## config.mk

```make
export PLATFORM = ihp-sg13g2
export DESIGN_NAME = me_result_serializer
export DESIGN_NICKNAME = d
export VERILOG_FILES = /design/src/rtl/me_pkg.sv /design/src/rtl/me_result_serializer.sv
export SDC_FILE = /design/constraint.sdc
export NUM_CORES = 1
export LEC_CHECK = 0
export BUFFER_PORTS_ARGS = -buffer_cell sg13g2_buf_4
export CAP_MARGIN = 10
export CORE_ASPECT_RATIO = 2
export CORE_UTILIZATION = 35
export CTS_CLUSTER_SIZE = 4
export DETAILED_ROUTE_END_ITERATION = 8
export PLACE_DENSITY = 0.59
export SYNTH_ARGS = -nofsm -noshare
export SYNTH_HDL_FRONTEND = slang
export SYNTH_SLANG_ARGS = --single-unit
```

## constraint.sdc

```tcl
create_clock -name clk -period 1.5 [get_ports clk]
set_input_delay 0.225 -clock clk [delete_from_list [all_inputs] [get_ports clk]]
set_output_delay 0.225 -clock clk [all_outputs]
set_load 0.03 [all_outputs]
```

## src/rtl/me_pkg.sv

```systemverilog
// Shared constants, FSM encoding and SAD saturation for the motion-estimation result path.
package me_pkg;

    localparam int FRAME_W   = 20;
    localparam int MV_W      = 5;
    localparam int SAD_IN_W  = 16;
    localparam int SAD_OUT_W = 10;
    localparam int CNT_W     = 5;

    typedef enum logic [1:0] {
        ST_IDLE  = 2'd0,
        ST_START = 2'd1,
        ST_SHIFT = 2'd2
    } state_t;

    // Clamp the comparator SAD to the largest value the frame field can carry.
    function automatic logic [SAD_OUT_W-1:0] sat_sad(input logic [SAD_IN_W-1:0] sad);
        if (sad > SAD_IN_W'((1 << SAD_OUT_W) - 1)) begin
            return '1;
        end
        return sad[SAD_OUT_W-1:0];
    endfunction

endpackage

```

## src/rtl/me_result_serializer.sv

```systemverilog
// Frames each best-match result (mv_y, mv_x, saturated SAD) as start bit + 20 data bits, MSB first,
// on serial20; a one-entry buffer accepts the next result while the current one shifts.
module me_result_serializer
    import me_pkg::*;
(
    input  logic                clk,
    input  logic                rst_n,
    input  logic                init,
    input  logic                res_valid,
    output logic                res_ready,
    input  logic [MV_W-1:0]     res_mv_x,
    input  logic [MV_W-1:0]     res_mv_y,
    input  logic [SAD_IN_W-1:0] res_sad,
    output logic                serial20,
    output logic                busy
);

    state_t             state;
    state_t             state_next;
    logic [CNT_W-1:0]   bit_cnt;
    logic [CNT_W-1:0]   bit_cnt_next;
    logic               buf_full;
    logic [FRAME_W-1:0] buf_word;
    logic [FRAME_W-1:0] shreg;
    logic               load;
    logic               serial_next;
    logic               accept;

    // Ready depends only on registered occupancy and init, never on res_valid.
    assign res_ready = ~buf_full & ~init;
    assign accept    = res_valid & res_ready;
    assign busy      = (state != ST_IDLE) | buf_full;

    // NOTE: every output of this block gets a default first, so no path leaves a latch.
    always_comb begin
        state_next   = state;
        bit_cnt_next = bit_cnt;
        load         = 1'b0;
        serial_next  = 1'b0;
        case (state)
            ST_IDLE: begin
                if (buf_full) begin
                    load       = 1'b1;
                    state_next = ST_START;
                end
            end
            ST_START: begin
                serial_next  = 1'b1;
                bit_cnt_next = CNT_W'(FRAME_W - 1);
                state_next   = ST_SHIFT;
            end
            ST_SHIFT: begin
                serial_next = shreg[bit_cnt];
                if (bit_cnt == '0) begin
                    // A waiting word starts immediately, so frames stay contiguous.
                    if (buf_full) begin
                        load       = 1'b1;
                        state_next = ST_START;
                    end else begin
                        state_next = ST_IDLE;
                    end
                end else begin
                    bit_cnt_next = bit_cnt - CNT_W'(1);
                end
            end
            default: state_next = ST_IDLE;
        endcase
    end

    // NOTE: sequential state uses non-blocking assignments so every register samples pre-edge values.
    always_ff @(posedge clk or negedge rst_n) begin
        if (!rst_n) begin
            state    <= ST_IDLE;
            bit_cnt  <= '0;
            serial20 <= 1'b0;
            buf_full <= 1'b0;
        end else if (init) begin
            state    <= ST_IDLE;
            bit_cnt  <= '0;
            serial20 <= 1'b0;
            buf_full <= 1'b0;
        end else begin
            state    <= state_next;
            bit_cnt  <= bit_cnt_next;
            serial20 <= serial_next;
            // accept needs an empty buffer and load a full one, so they never coincide.
            buf_full <= accept | (buf_full & ~load);
        end
    end

    // NOTE: data-only registers carry no reset; buf_full and the FSM qualify their contents.
    always_ff @(posedge clk) begin
        if (accept) begin
            buf_word <= {res_mv_y, res_mv_x, sat_sad(res_sad)};
        end
        if (load) begin
            shreg <= buf_word;
        end
    end

endmodule
```

# --- Word level (Yosys, flattened, before mapping) ---
# Cells that the tools add are included.
word_totals:
  ff_bits: 49
  latchBits: 0
  ramBits: 0
  mem_bits_ro: 0
  input_bits: 30
  out_inout_bits: 3
  word_cells: 48
  memories: 0
op_classes:
  n_addsub: 1
  mul: 0
  div_mod_pow: 0
  order_cmp: 2
  n_eq_ne: 5
  n_shift: 0
  n_mux: 20
  bitwise_logic: 8
  n_reduce_logical: 6
ops:
  columns: ["op", "n"]
  rows:
  - ["two-way mux 10 bit", 2]
  - ["> comparator 16 x 10 -> 1 bit, second input constant", 1]
  - ["two-way mux 5 bit", 2]
  - ["case mux 5 bit (2 select lines)", 1]
  - ["!= test 3 bit, second input constant", 3]
  - ["two-way mux 1 bit", 8]
  - ["< comparator 5 x 6 -> 1 bit, second input constant", 1]
  - ["two-way mux 2 bit", 3]
  - ["case mux 2 bit (3 select lines)", 1]
  - ["binary-select mux 1 bit (select 5 bit)", 1]
  - ["zero test 5 bit", 1]
  - ["subtractor 5 x 1 -> 5 bit, second input constant", 1]
  - ["case mux 1 bit (2 select lines)", 2]
  - ["AND reduction 2 bit", 2]
  - ["bitwise AND 1 bit", 3]
  - ["inverter 1 bit", 3]
  - ["nonzero test 3 bit", 1]
  - ["== test 2 x 1 -> 1 bit, second input constant", 1]
  - ["== test 2 bit, second input constant", 1]
  - ["zero test 2 bit", 1]
  - ["bitwise OR 1 bit", 2]
  - ["nonzero test 2 bit", 1]

# --- Longest topological paths before layout ---
# Gate-level depths: netlist (run 1).
depth:
  word_depth: 7
  depth_mapped: 6
  depth_no_buf: 4

# --- Worst setup path before layout (run 1) ---
# OpenSTA, ideal clock, no wires.
synth_timing:
  path_type: "input-to-reg"
  startpoint: "in init"
  endpoint: "reg buf_word[10]"
  setup_ps: 118
  arrival_ps: 953
  required_time_ps: 1382
  slack_ps: 429
  cell_stages: 4
  path_buffers: 1
  path_cell_list: "nor2_1 nand2_1 buf_1 mux2_1"
synth_via:
  elab_chain_cells: 3
synth_rtl:
  columns: ["element", "line", "rtl"]
  rows:
  - ["start, declared", "me_result_serializer.sv:8", "input logic init,"]
  - ["inverter 1 bit", "me_result_serializer.sv:30", "assign res_ready = ~buf_full & ~init;"]
  - ["bitwise AND 1 bit", "me_result_serializer.sv:30", null]
  - ["bitwise AND 1 bit", "me_result_serializer.sv:31", "assign accept = res_valid & res_ready;"]
  - ["end signal, assigned", "me_result_serializer.sv:94", "buf_word <= {res_mv_y, res_mv_x, sat_sad(res_sad)};"]
  - ["end, declared", "me_result_serializer.sv:23", "logic [FRAME_W-1:0] buf_word;"]
# Every way passes these cells.
# A chain may end at the register's enable or synchronous reset.

# --- Final worst setup path (run 1) ---
layout_timing:
  startpoint: "reg bit_cnt[3]"
  endpoint: "reg shreg[1]"
layout_via:
  elab_chain_cells: 3
layout_rtl:
  columns: ["element", "line", "rtl"]
  rows:
  - ["start, declared", "me_result_serializer.sv:20", "logic [CNT_W-1:0] bit_cnt;"]
  - ["start signal, assigned", "me_result_serializer.sv:84", "bit_cnt <= bit_cnt_next;"]
  - ["zero test 5 bit", "me_result_serializer.sv:54", "if (bit_cnt == '0) begin"]
  - ["two-way mux 1 bit", "me_result_serializer.sv:54", null]
  - ["case mux 1 bit (2 select lines)", "me_result_serializer.sv:40", "case (state)"]
  - ["end signal, assigned", "me_result_serializer.sv:97", "shreg <= buf_word;"]
  - ["end, declared", "me_result_serializer.sv:24", "logic [FRAME_W-1:0] shreg;"]
# Every way passes these cells.

==> impl_metrics.env, run 1 <==
export IMPL_cp_end_kind="flop"
export IMPL_rsz0062_at_grt="false"
export IMPL_drive_above_1_share=0.165
export IMPL_finalNonFillerCells=285
export IMPL_coreArea_um2=11500
export IMPL_grt_max_degree=9
export IMPL_synthFlopType="dfrbpq_1"
export IMPL_synth_xor_area_share=0
export IMPL_grt_antenna_before_repair=0
export IMPL_p_total_uw=3190
export IMPL_setup_tns_final_ps=0
export IMPL_grt_usage=0.0469
export IMPL_dp_hpwl_mm=5.21
export IMPL_hold_class="in -> async"
export IMPL_ys_ff_latch=49
export IMPL_seq_area_frac_synth=0.585
export IMPL_finalWorstSetupSlack_ps=315
export IMPL_grt_overflow_total=0
export IMPL_routed_wirelength_mm=6.54
export IMPL_p_leak_uw=0.426
export IMPL_yosys_top_cells_count="49 x dfrbpq_1, 34 x mux2_1, 16 x a21oi_1"
export IMPL_status="finished, final reports clean"
export IMPL_cts_tree="done"
export IMPL_htree_levels=3
export IMPL_netlist_area_um2=4110
export IMPL_cts_setup_buffers=0
export IMPL_critPathKind="reg -> reg"
export IMPL_placed_cells=269
export IMPL_start_kind="flop"
export IMPL_drtPass1Iterations=4
export IMPL_die_height_um=188
export IMPL_ctsResizeCount=0
export IMPL_root_buffer="buf_8"
export IMPL_synth_area_mux_share=0.178
export IMPL_yosysTopAreaCell="dfrbpq_1"
export IMPL_fin_skew_ps=4.34
export IMPL_initial_core_util=0.356
export IMPL_cts_buffer_depth=2
export IMPL_die_x_um=112
export IMPL_rows=40
export IMPL_vdd_ir_drop_max_uv=3210
export IMPL_synth_top_area_share=0.585
export IMPL_cts_made_buffers=9
export IMPL_via_per_inst=5.45
export IMPL_nets=310
export IMPL_syn_area_per_cell_um2=21.6
export IMPL_die_area_um2=21000
export IMPL_crit_fanout=6
export IMPL_clkLatencyLatePin_ps=180
export IMPL_finalSetupViolations=0
export IMPL_gp_congestion=0.509
export IMPL_drtIter0Drc=73
export IMPL_finalCritPeriodShare=0.790
export IMPL_tap_cell_count=0
export IMPL_layout_min_cycle_time_ps=1190
export IMPL_yosysWarnings=1
export IMPL_synth_comb_area_leader="multiplexers"
export IMPL_vias=1552
export IMPL_hold_viol_final=0
export IMPL_worst_pin_slew_ps=273
export IMPL_drc=0
export IMPL_first_global_vias=1662
export IMPL_clk_pin_slew_worst_paths_ps=30
export IMPL_netlist_instances=190
export IMPL_crit_required_ps=1560
export IMPL_arrival_ps=1240
export IMPL_wire_per_inst_um=23.0
export IMPL_synthSimpleGateAreaFrac=0.111
export IMPL_relSlewSlack=0.891
export IMPL_cellPowerDensity_nw_per_um2=626
export IMPL_synth_most_common_cell="dfrbpq_1"
export IMPL_cap_viol_max_count=0
export IMPL_synth_compound_area_frac=0.0671
export IMPL_port_buffers=32
export IMPL_numClockSinks=49
export IMPL_area_delta_synth_final_pct=24.0
export IMPL_drv_fanout=0
export IMPL_yosysUniqueCellTypes=27
export IMPL_synth_top_cells_by_area="dfrbpq_1 58%, mux2_1 15%, a21oi_1 3.5%"
export IMPL_dp_slack_ps=244
export IMPL_ctsHoldBuffers=0
export IMPL_slew_violations=0
export IMPL_grt_pass1_wl_mm=10.4
export IMPL_ant_nets=0
export IMPL_fmax_ghz=0.844
export IMPL_diodes=0
export IMPL_io_pins=33
-- report_power, final --
part / switching (uW) / internal [uW]
logic: 139 / 218
registers: 84.6 / 1970
clock network: 321 / 455
-- critical path, stage by stage, from the launching register on --
cell and delay (ps):
dfrbpq_1 230, nor3_1 160, a21oi_2 100, nor3_2 180
buf_1 210, mux2_1 190
-- flip-flops by register name (all words and copies together), names as in the netlist --
name / flops
bit_cnt: 5
buf_full: 1
buf_word: 20
serial20: 1
shreg: 20
state: 2
-- layer usage --
layer	GRT usage	up-vias	wire length [um]
Metal1	-	859	-
Metal2	0.130	654	3850
Metal3	0.0631	39	2440
Metal4	0.00199	0	249
Metal5	0	-	0
-- kinds of logic (layout without fill, tap and decap cells) --
kind of cell | count (synthesis) | count (layout)
mux | 37 | 37
other cells | 1 | 40
simple gates | 51 | 51
buf+inv | 25 | 81
flops | 49 | 49
compound gates | 27 | 27
-- final timing paths --
kind	startpoint	end	slack (ps)	cells after the start
min reg2reg	buf_word[8]$_SDFFCE_PN1P_	buf_word[8]$_SDFFCE_PN1P_	290	2
max in group asynchronous	rst_n	state[0]$_DFFE_PN0P_	950	2
max reg2reg	bit_cnt[3]$_DFFE_PN0P_	shreg[1]$_DFFE_PP_	310	5
max	bit_cnt[3]$_DFFE_PN0P_	shreg[1]$_DFFE_PP_	310	5
min	rst_n	serial20$_DFF_PN0_	220	1
min in group clk	init	state[1]$_DFFE_PN0P_	220	2
-- layout make-up --
cell class / count / area [um2]
fillers: 722 / 6450
flip-flops and latches: 49 / 2400
multi-input cells: 115 / 1460
repair buffers: 51 / 606
tie cells: 40 / 290
clock buffers: 9 / 212
inverters: 14 / 78.0
clock inverters: 7 / 38.1
-- through the flow --
step / hold WS, ps / instance area, um2 / utilization
detailed placement: 282 / 4840 / 0.419
finish: 216 / 5090 / 0.441
CTS: 200 / 5090 / 0.441
global route: 198 / 5090 / 0.441
floorplan: 268 / 4390 / -
global placement: 277 / 4840 / 0.419
-- placed cells by master, fill, tap and decap left out, drive strengths merged --
cell / count
nor3: 15
nand3: 6
nor4: 3
o21ai: 3
tiehi: 40
nand2: 8
mux2: 34
a22oi: 3
a21oi: 17
nand2b: 5
nor2: 7
and2: 1
a21o: 1
dfrbpq: 49
buf: 60
inv: 21
a221oi: 3
nor2b: 5
mux4: 3
and4: 1
No activity file was read; power rests on OpenSTA's default activity.
==> inputs of run 2 (changes only) <==
==> constraint.sdc (replaced) <==
create_clock -name clk -period 1.22 [get_ports clk]
set_input_delay 0.183 -clock clk [delete_from_list [all_inputs] [get_ports clk]]
set_output_delay 0.183 -clock clk [all_outputs]
set_load 0.03 [all_outputs]
==> impl_metrics.env, run 2 (synthesis results as in run 1) <==
export IMPL_r2r_end="shreg[10]$_DFFE_PP_"
export IMPL_grt_antenna_before_repair=0
export IMPL_vias=1576
export IMPL_cts_setup_buffers=0
export IMPL_p_leak_uw=0.426
export IMPL_dp_hpwl_mm=5.22
export IMPL_grt_max_degree=9
export IMPL_coreArea_um2=11500
export IMPL_cap_viol_max_count=0
export IMPL_diodes=0
export IMPL_routed_wirelength_mm=6.54
export IMPL_worst_pin_slew_ps=248
export IMPL_grt_usage=0.0469
export IMPL_port_buffers=32
export IMPL_worst_r2r_setup_slack_ps=140
export IMPL_layout_common_cells="49 x dfrbpq_1, 40 x tiehi, 34 x mux2_1, 34 x buf_4, 20 x inv_1"
export IMPL_cts_tree="done"
export IMPL_hold_class="in -> async"
export IMPL_reg2reg_depth=6
export IMPL_grt_overflow_total=0
export IMPL_crit_path_start="bit_cnt[3]$_DFFE_PN0P_"
export IMPL_cts_made_buffers=9
export IMPL_root_buffer="buf_8"
export IMPL_ctsHoldBuffers=0
export IMPL_wl_metal2_mm=3.66
export IMPL_tap_cell_count=0
export IMPL_drtPass1Iterations=4
export IMPL_grt_pass1_wl_mm=10.6
export IMPL_hold_viol_final=0
export IMPL_layout_min_cycle_time_ps=1080
export IMPL_fin_skew_ps=2.11
export IMPL_finalCritPeriodShare=0.887
export IMPL_arrival_ps=1140
export IMPL_r2r_start="bit_cnt[3]$_DFFE_PN0P_"
export IMPL_die_height_um=188
export IMPL_crit_fanout=8
export IMPL_gp_congestion=0.509
export IMPL_drc=0
export IMPL_htree_levels=3
export IMPL_cts_buffer_depth=2
export IMPL_finalSetupViolations=0
export IMPL_endpoint="shreg[10]$_DFFE_PP_"
export IMPL_ant_nets=0
export IMPL_grt_util_metal2=0.128
export IMPL_wl_metal3_mm=2.50
export IMPL_ctsResizeCount=0
export IMPL_first_global_vias=1708
export IMPL_area_delta_synth_final_pct=25.6
export IMPL_rows=40
export IMPL_top_regs="buf_word (20), shreg (20), bit_cnt (5)"
export IMPL_vdd_ir_drop_max_uv=3330
export IMPL_drv_fanout=0
export IMPL_cellPowerDensity_nw_per_um2=764
export IMPL_start_kind="flop"
export IMPL_drtIter0Drc=86
export IMPL_grt_busiest_layer="Metal2"
export IMPL_final_common_cell="dfrbpq_1"
export IMPL_slew_violations=0
export IMPL_use_metal4=0.00244
export IMPL_nets=315
export IMPL_rsz0062_at_grt="false"
export IMPL_gr_usage_metal3=0.0643
export IMPL_utilization=0.447
export IMPL_wire_per_inst_um=22.5
export IMPL_relSlewSlack=0.901
export IMPL_fmax_ghz=0.924
export IMPL_cp_end_kind="flop"
export IMPL_initial_core_util=0.356
export IMPL_route_metal4_wl_um=365
export IMPL_io_pins=33
export IMPL_numClockSinks=49
export IMPL_setup_tns_final_ps=0
export IMPL_die_area_um2=21000
export IMPL_clkLatencyLatePin_ps=170
export IMPL_fillCellCount=702
export IMPL_critPathKind="reg -> reg"
export IMPL_status="finished, final reports clean"
export IMPL_drive_above_1_share=0.172
export IMPL_crit_required_ps=1280
export IMPL_via_per_inst=5.43
export IMPL_die_x_um=112
export IMPL_clk_pin_slew_worst_paths_ps=30
-- run 2: changes by cell type in the layout (fill, tap and decap cells not counted), sizes merged --
cell,before,now
buf,60,65
-- run 2: per-layer routing --
metal / up-vias / part of all wire
Metal1: 863 / -
Metal4: 3 / 0.056
Metal3: 44 / 0.38
Metal5: - / 0.0018
Metal2: 666 / 0.56
-- run 2: critical path, cell delays in order (launching register included) --
cell,delay (ps)
dfrbpq_1,200
nor3_1,150
a21oi_2,100
nor3_2,100
buf_8,110
buf_1,120
mux2_1,180
-- run 2: per-stage QoR --
stage / setup WS (ps) / instance area (um2) / hold WS (ps) / power (uW) / cells
2_1_floorplan: 181 / 4390 / 236 / 2840 / 229
3_3_place_gp: 108 / 4910 / 280 / 3000 / 274
3_5_place_dp: 95.7 / 4910 / 286 / 3010 / 274
4_1_cts: 132 / 5160 / 161 / 3970 / 290
5_1_grt: 43.2 / 5160 / 149 / 4090 / 290
6_report: 138 / 5160 / 175 / 3940 / 290
-- run 2: where the power goes --
| part | total, uW | switching (uW) | internal, uW |
|---|---|---|---|
| Clock | 958 | 398 | 560 |
| Combinational | 460 | 177 | 284 |
| Sequential | 2520 | 98.5 | 2420 |
-- run 2: how the worst min path moves through the flow --
stage / startpoint / end / depth (start not counted)
6_report: rst_n / serial20$_DFF_PN0_ / 1
3_5_place_dp: buf_word[9]$_SDFFCE_PN1P_ / buf_word[9]$_SDFFCE_PN1P_ / 2
4_1_cts: init / state[1]$_DFFE_PN0P_ / 2
3_3_place_gp: buf_word[6]$_SDFFCE_PN1P_ / buf_word[6]$_SDFFCE_PN1P_ / 2
5_1_grt: init / state[1]$_DFFE_PN0P_ / 2
2_1_floorplan: init / bit_cnt[3]$_DFFE_PN0P_ / 1
-- run 2: area by class of cell --
class / count / area, um2 / area share
sequential: 49 / 2400 / 0.466
multi-input combinational: 115 / 1460 / 0.284
timing repair buffer: 56 / 673 / 0.131
tie: 40 / 290 / 0.0563
clock buffer: 9 / 212 / 0.0412
inverter: 14 / 78.0 / 0.0151
clock inverter: 7 / 38.1 / 0.00739
==> inputs of run 3 (changes only) <==
==> constraint.sdc (replaced) <==
create_clock -name clk -period 1.22 [get_ports clk]
set_input_delay 0.244 -clock clk [delete_from_list [all_inputs] [get_ports clk]]
set_output_delay 0.244 -clock clk [all_outputs]
set_load 0.03 [all_outputs]
==> impl_metrics.env, run 3 (synthesis results as in run 1) <==
export IMPL_hold_viol_final=0
export IMPL_p_leak_uw=0.422
export IMPL_start_kind="flop"
export IMPL_fillCellCount=726
export IMPL_drv_fanout=0
export IMPL_drive_above_1_share=0.173
export IMPL_multiInputGateArea_um2=1460
export IMPL_dp_slack_ps=66.3
export IMPL_io_pins=33
export IMPL_critical_path_max_stage_delay_ps=200
export IMPL_relSlewSlack=0.890
export IMPL_finalCritPeriodShare=0.887
export IMPL_grt_antenna_before_repair=0
export IMPL_numClockSinks=49
export IMPL_fin_skew_ps=2.76
export IMPL_wire_per_inst_um=22.4
export IMPL_coreArea_um2=11500
export IMPL_vias=1539
export IMPL_port_buffers=32
export IMPL_drc=0
export IMPL_crit_fanout=8
export IMPL_die_height_um=188
export IMPL_worst_pin_slew_ps=276
export IMPL_status="finished, final reports clean"
export IMPL_wl_metal3_mm=2.48
export IMPL_finalSetupViolations=0
export IMPL_tap_cell_count=0
export IMPL_nets=314
export IMPL_drtIter0Drc=84
export IMPL_utilization=0.446
export IMPL_cap_viol_max_count=0
export IMPL_grt_max_degree=9
export IMPL_cp_cell_sequence="nor3_1 -> a21oi_2 -> nor3_2 -> buf_8 -> buf_1 -> mux2_1"
export IMPL_cp_num_buf_inv=2
export IMPL_clk_pin_slew_worst_paths_ps=30
export IMPL_initial_core_util=0.356
export IMPL_routed_top_layer="Metal4"
export IMPL_first_global_vias=1649
export IMPL_ctsHoldBuffers=0
export IMPL_setup_tns_final_ps=0
export IMPL_cts_buffer_depth=2
export IMPL_route_metal4_wl_um=301
export IMPL_whs_ps=232
export IMPL_rows=40
export IMPL_cellPowerDensity_nw_per_um2=764
export IMPL_gp_congestion=0.517
export IMPL_grt_pass1_wl_mm=10.4
export IMPL_layout_min_cycle_time_ps=1080
export IMPL_cp_end_kind="flop"
export IMPL_rsz0062_at_grt="false"
export IMPL_ctsResizeCount=0
export IMPL_final_common_cell="dfrbpq_1"
export IMPL_diodes=0
export IMPL_finalWorstSetupSlack_ps=137
export IMPL_area_delta_synth_final_pct=25.4
export IMPL_hold_class="in -> reg"
export IMPL_die_x_um=112
export IMPL_dp_hpwl_mm=5.16
export IMPL_htree_levels=3
export IMPL_die_area_um2=21000
export IMPL_wl_metal2_mm=3.68
export IMPL_cts_setup_buffers=0
export IMPL_top_regs="buf_word (20), shreg (20), bit_cnt (5)"
export IMPL_cts_tree="done"
export IMPL_drtPass1Iterations=4
export IMPL_critPathKind="reg -> reg"
export IMPL_arrival_ps=1140
export IMPL_root_buffer="buf_8"
export IMPL_cp_slowest_cell="dfrbpq_1"
export IMPL_crit_family="simple AND/OR/NAND/NOR gates"
export IMPL_via_per_inst=5.33
export IMPL_register_area_um2=2400
export IMPL_vdd_ir_drop_max_uv=3280
export IMPL_clkLatencyLatePin_ps=180
export IMPL_fmax_ghz=0.924
export IMPL_cts_made_buffers=9
export IMPL_crit_required_ps=1280
export IMPL_grt_usage=0.0470
export IMPL_routed_wirelength_mm=6.46
export IMPL_ant_nets=0
export IMPL_layout_common_cells="49 x dfrbpq_1, 40 x tiehi, 34 x mux2_1, 34 x buf_4, 20 x inv_1"
export IMPL_slew_violations=0
export IMPL_grt_overflow_total=0
run 3: per-stage QoR:
stage	std cells	cell area, um2	power (uW)
after floorplan	229	4390	2840
after global placement	273	4900	2990
after detailed placement	273	4900	3000
after CTS	289	5150	3980
after global routing	289	5150	4090
final	289	5150	3930
run 3: worst reg2reg max path: cells and delay by family, from the launching register on:
kind / cells / stage delay (ps)
simple gates: 2 / 240
buf+inv: 2 / 240
flops: 1 / 200
mux: 1 / 180
compound gates: 1 / 100
run 3: cell type report:
cell class	count	area share
tie cells	40	0.0564
inverters	14	0.0152
repair buffers	55	0.129
clock inverters	7	0.00740
flip-flops and latches	49	0.466
multi-input cells	115	0.284
clock buffers	9	0.0412
run 3: worst paths after layout:
path | slack [ps] | from | cells after the start | to
setup / recovery | 140 | bit_cnt[3]$_DFFE_PN0P_ | 6 | shreg[10]$_DFFE_PP_
min in group asynchronous | 240 | rst_n | 1 | serial20$_DFF_PN0_
setup reg to reg | 140 | bit_cnt[3]$_DFFE_PN0P_ | 6 | shreg[10]$_DFFE_PP_
hold reg to reg | 290 | buf_word[3]$_SDFFCE_PN1P_ | 2 | buf_word[3]$_SDFFCE_PN1P_
max in group asynchronous | 680 | rst_n | 2 | bit_cnt[2]$_DFFE_PN0P_
hold / removal | 230 | init | 2 | state[1]$_DFFE_PN0P_
run 3: metal layers:
metal,vias up,track usage
Metal1,865,-
Metal2,632,0.133
Metal5,-,0
Metal4,0,0.00155
Metal3,42,0.0615
run 3: where the power goes:
part / total [uW] / switching, uW / internal (uW)
Sequential: 2520 / 99.6 / 2420
Clock: 959 / 399 / 560
Combinational: 455 / 171 / 284
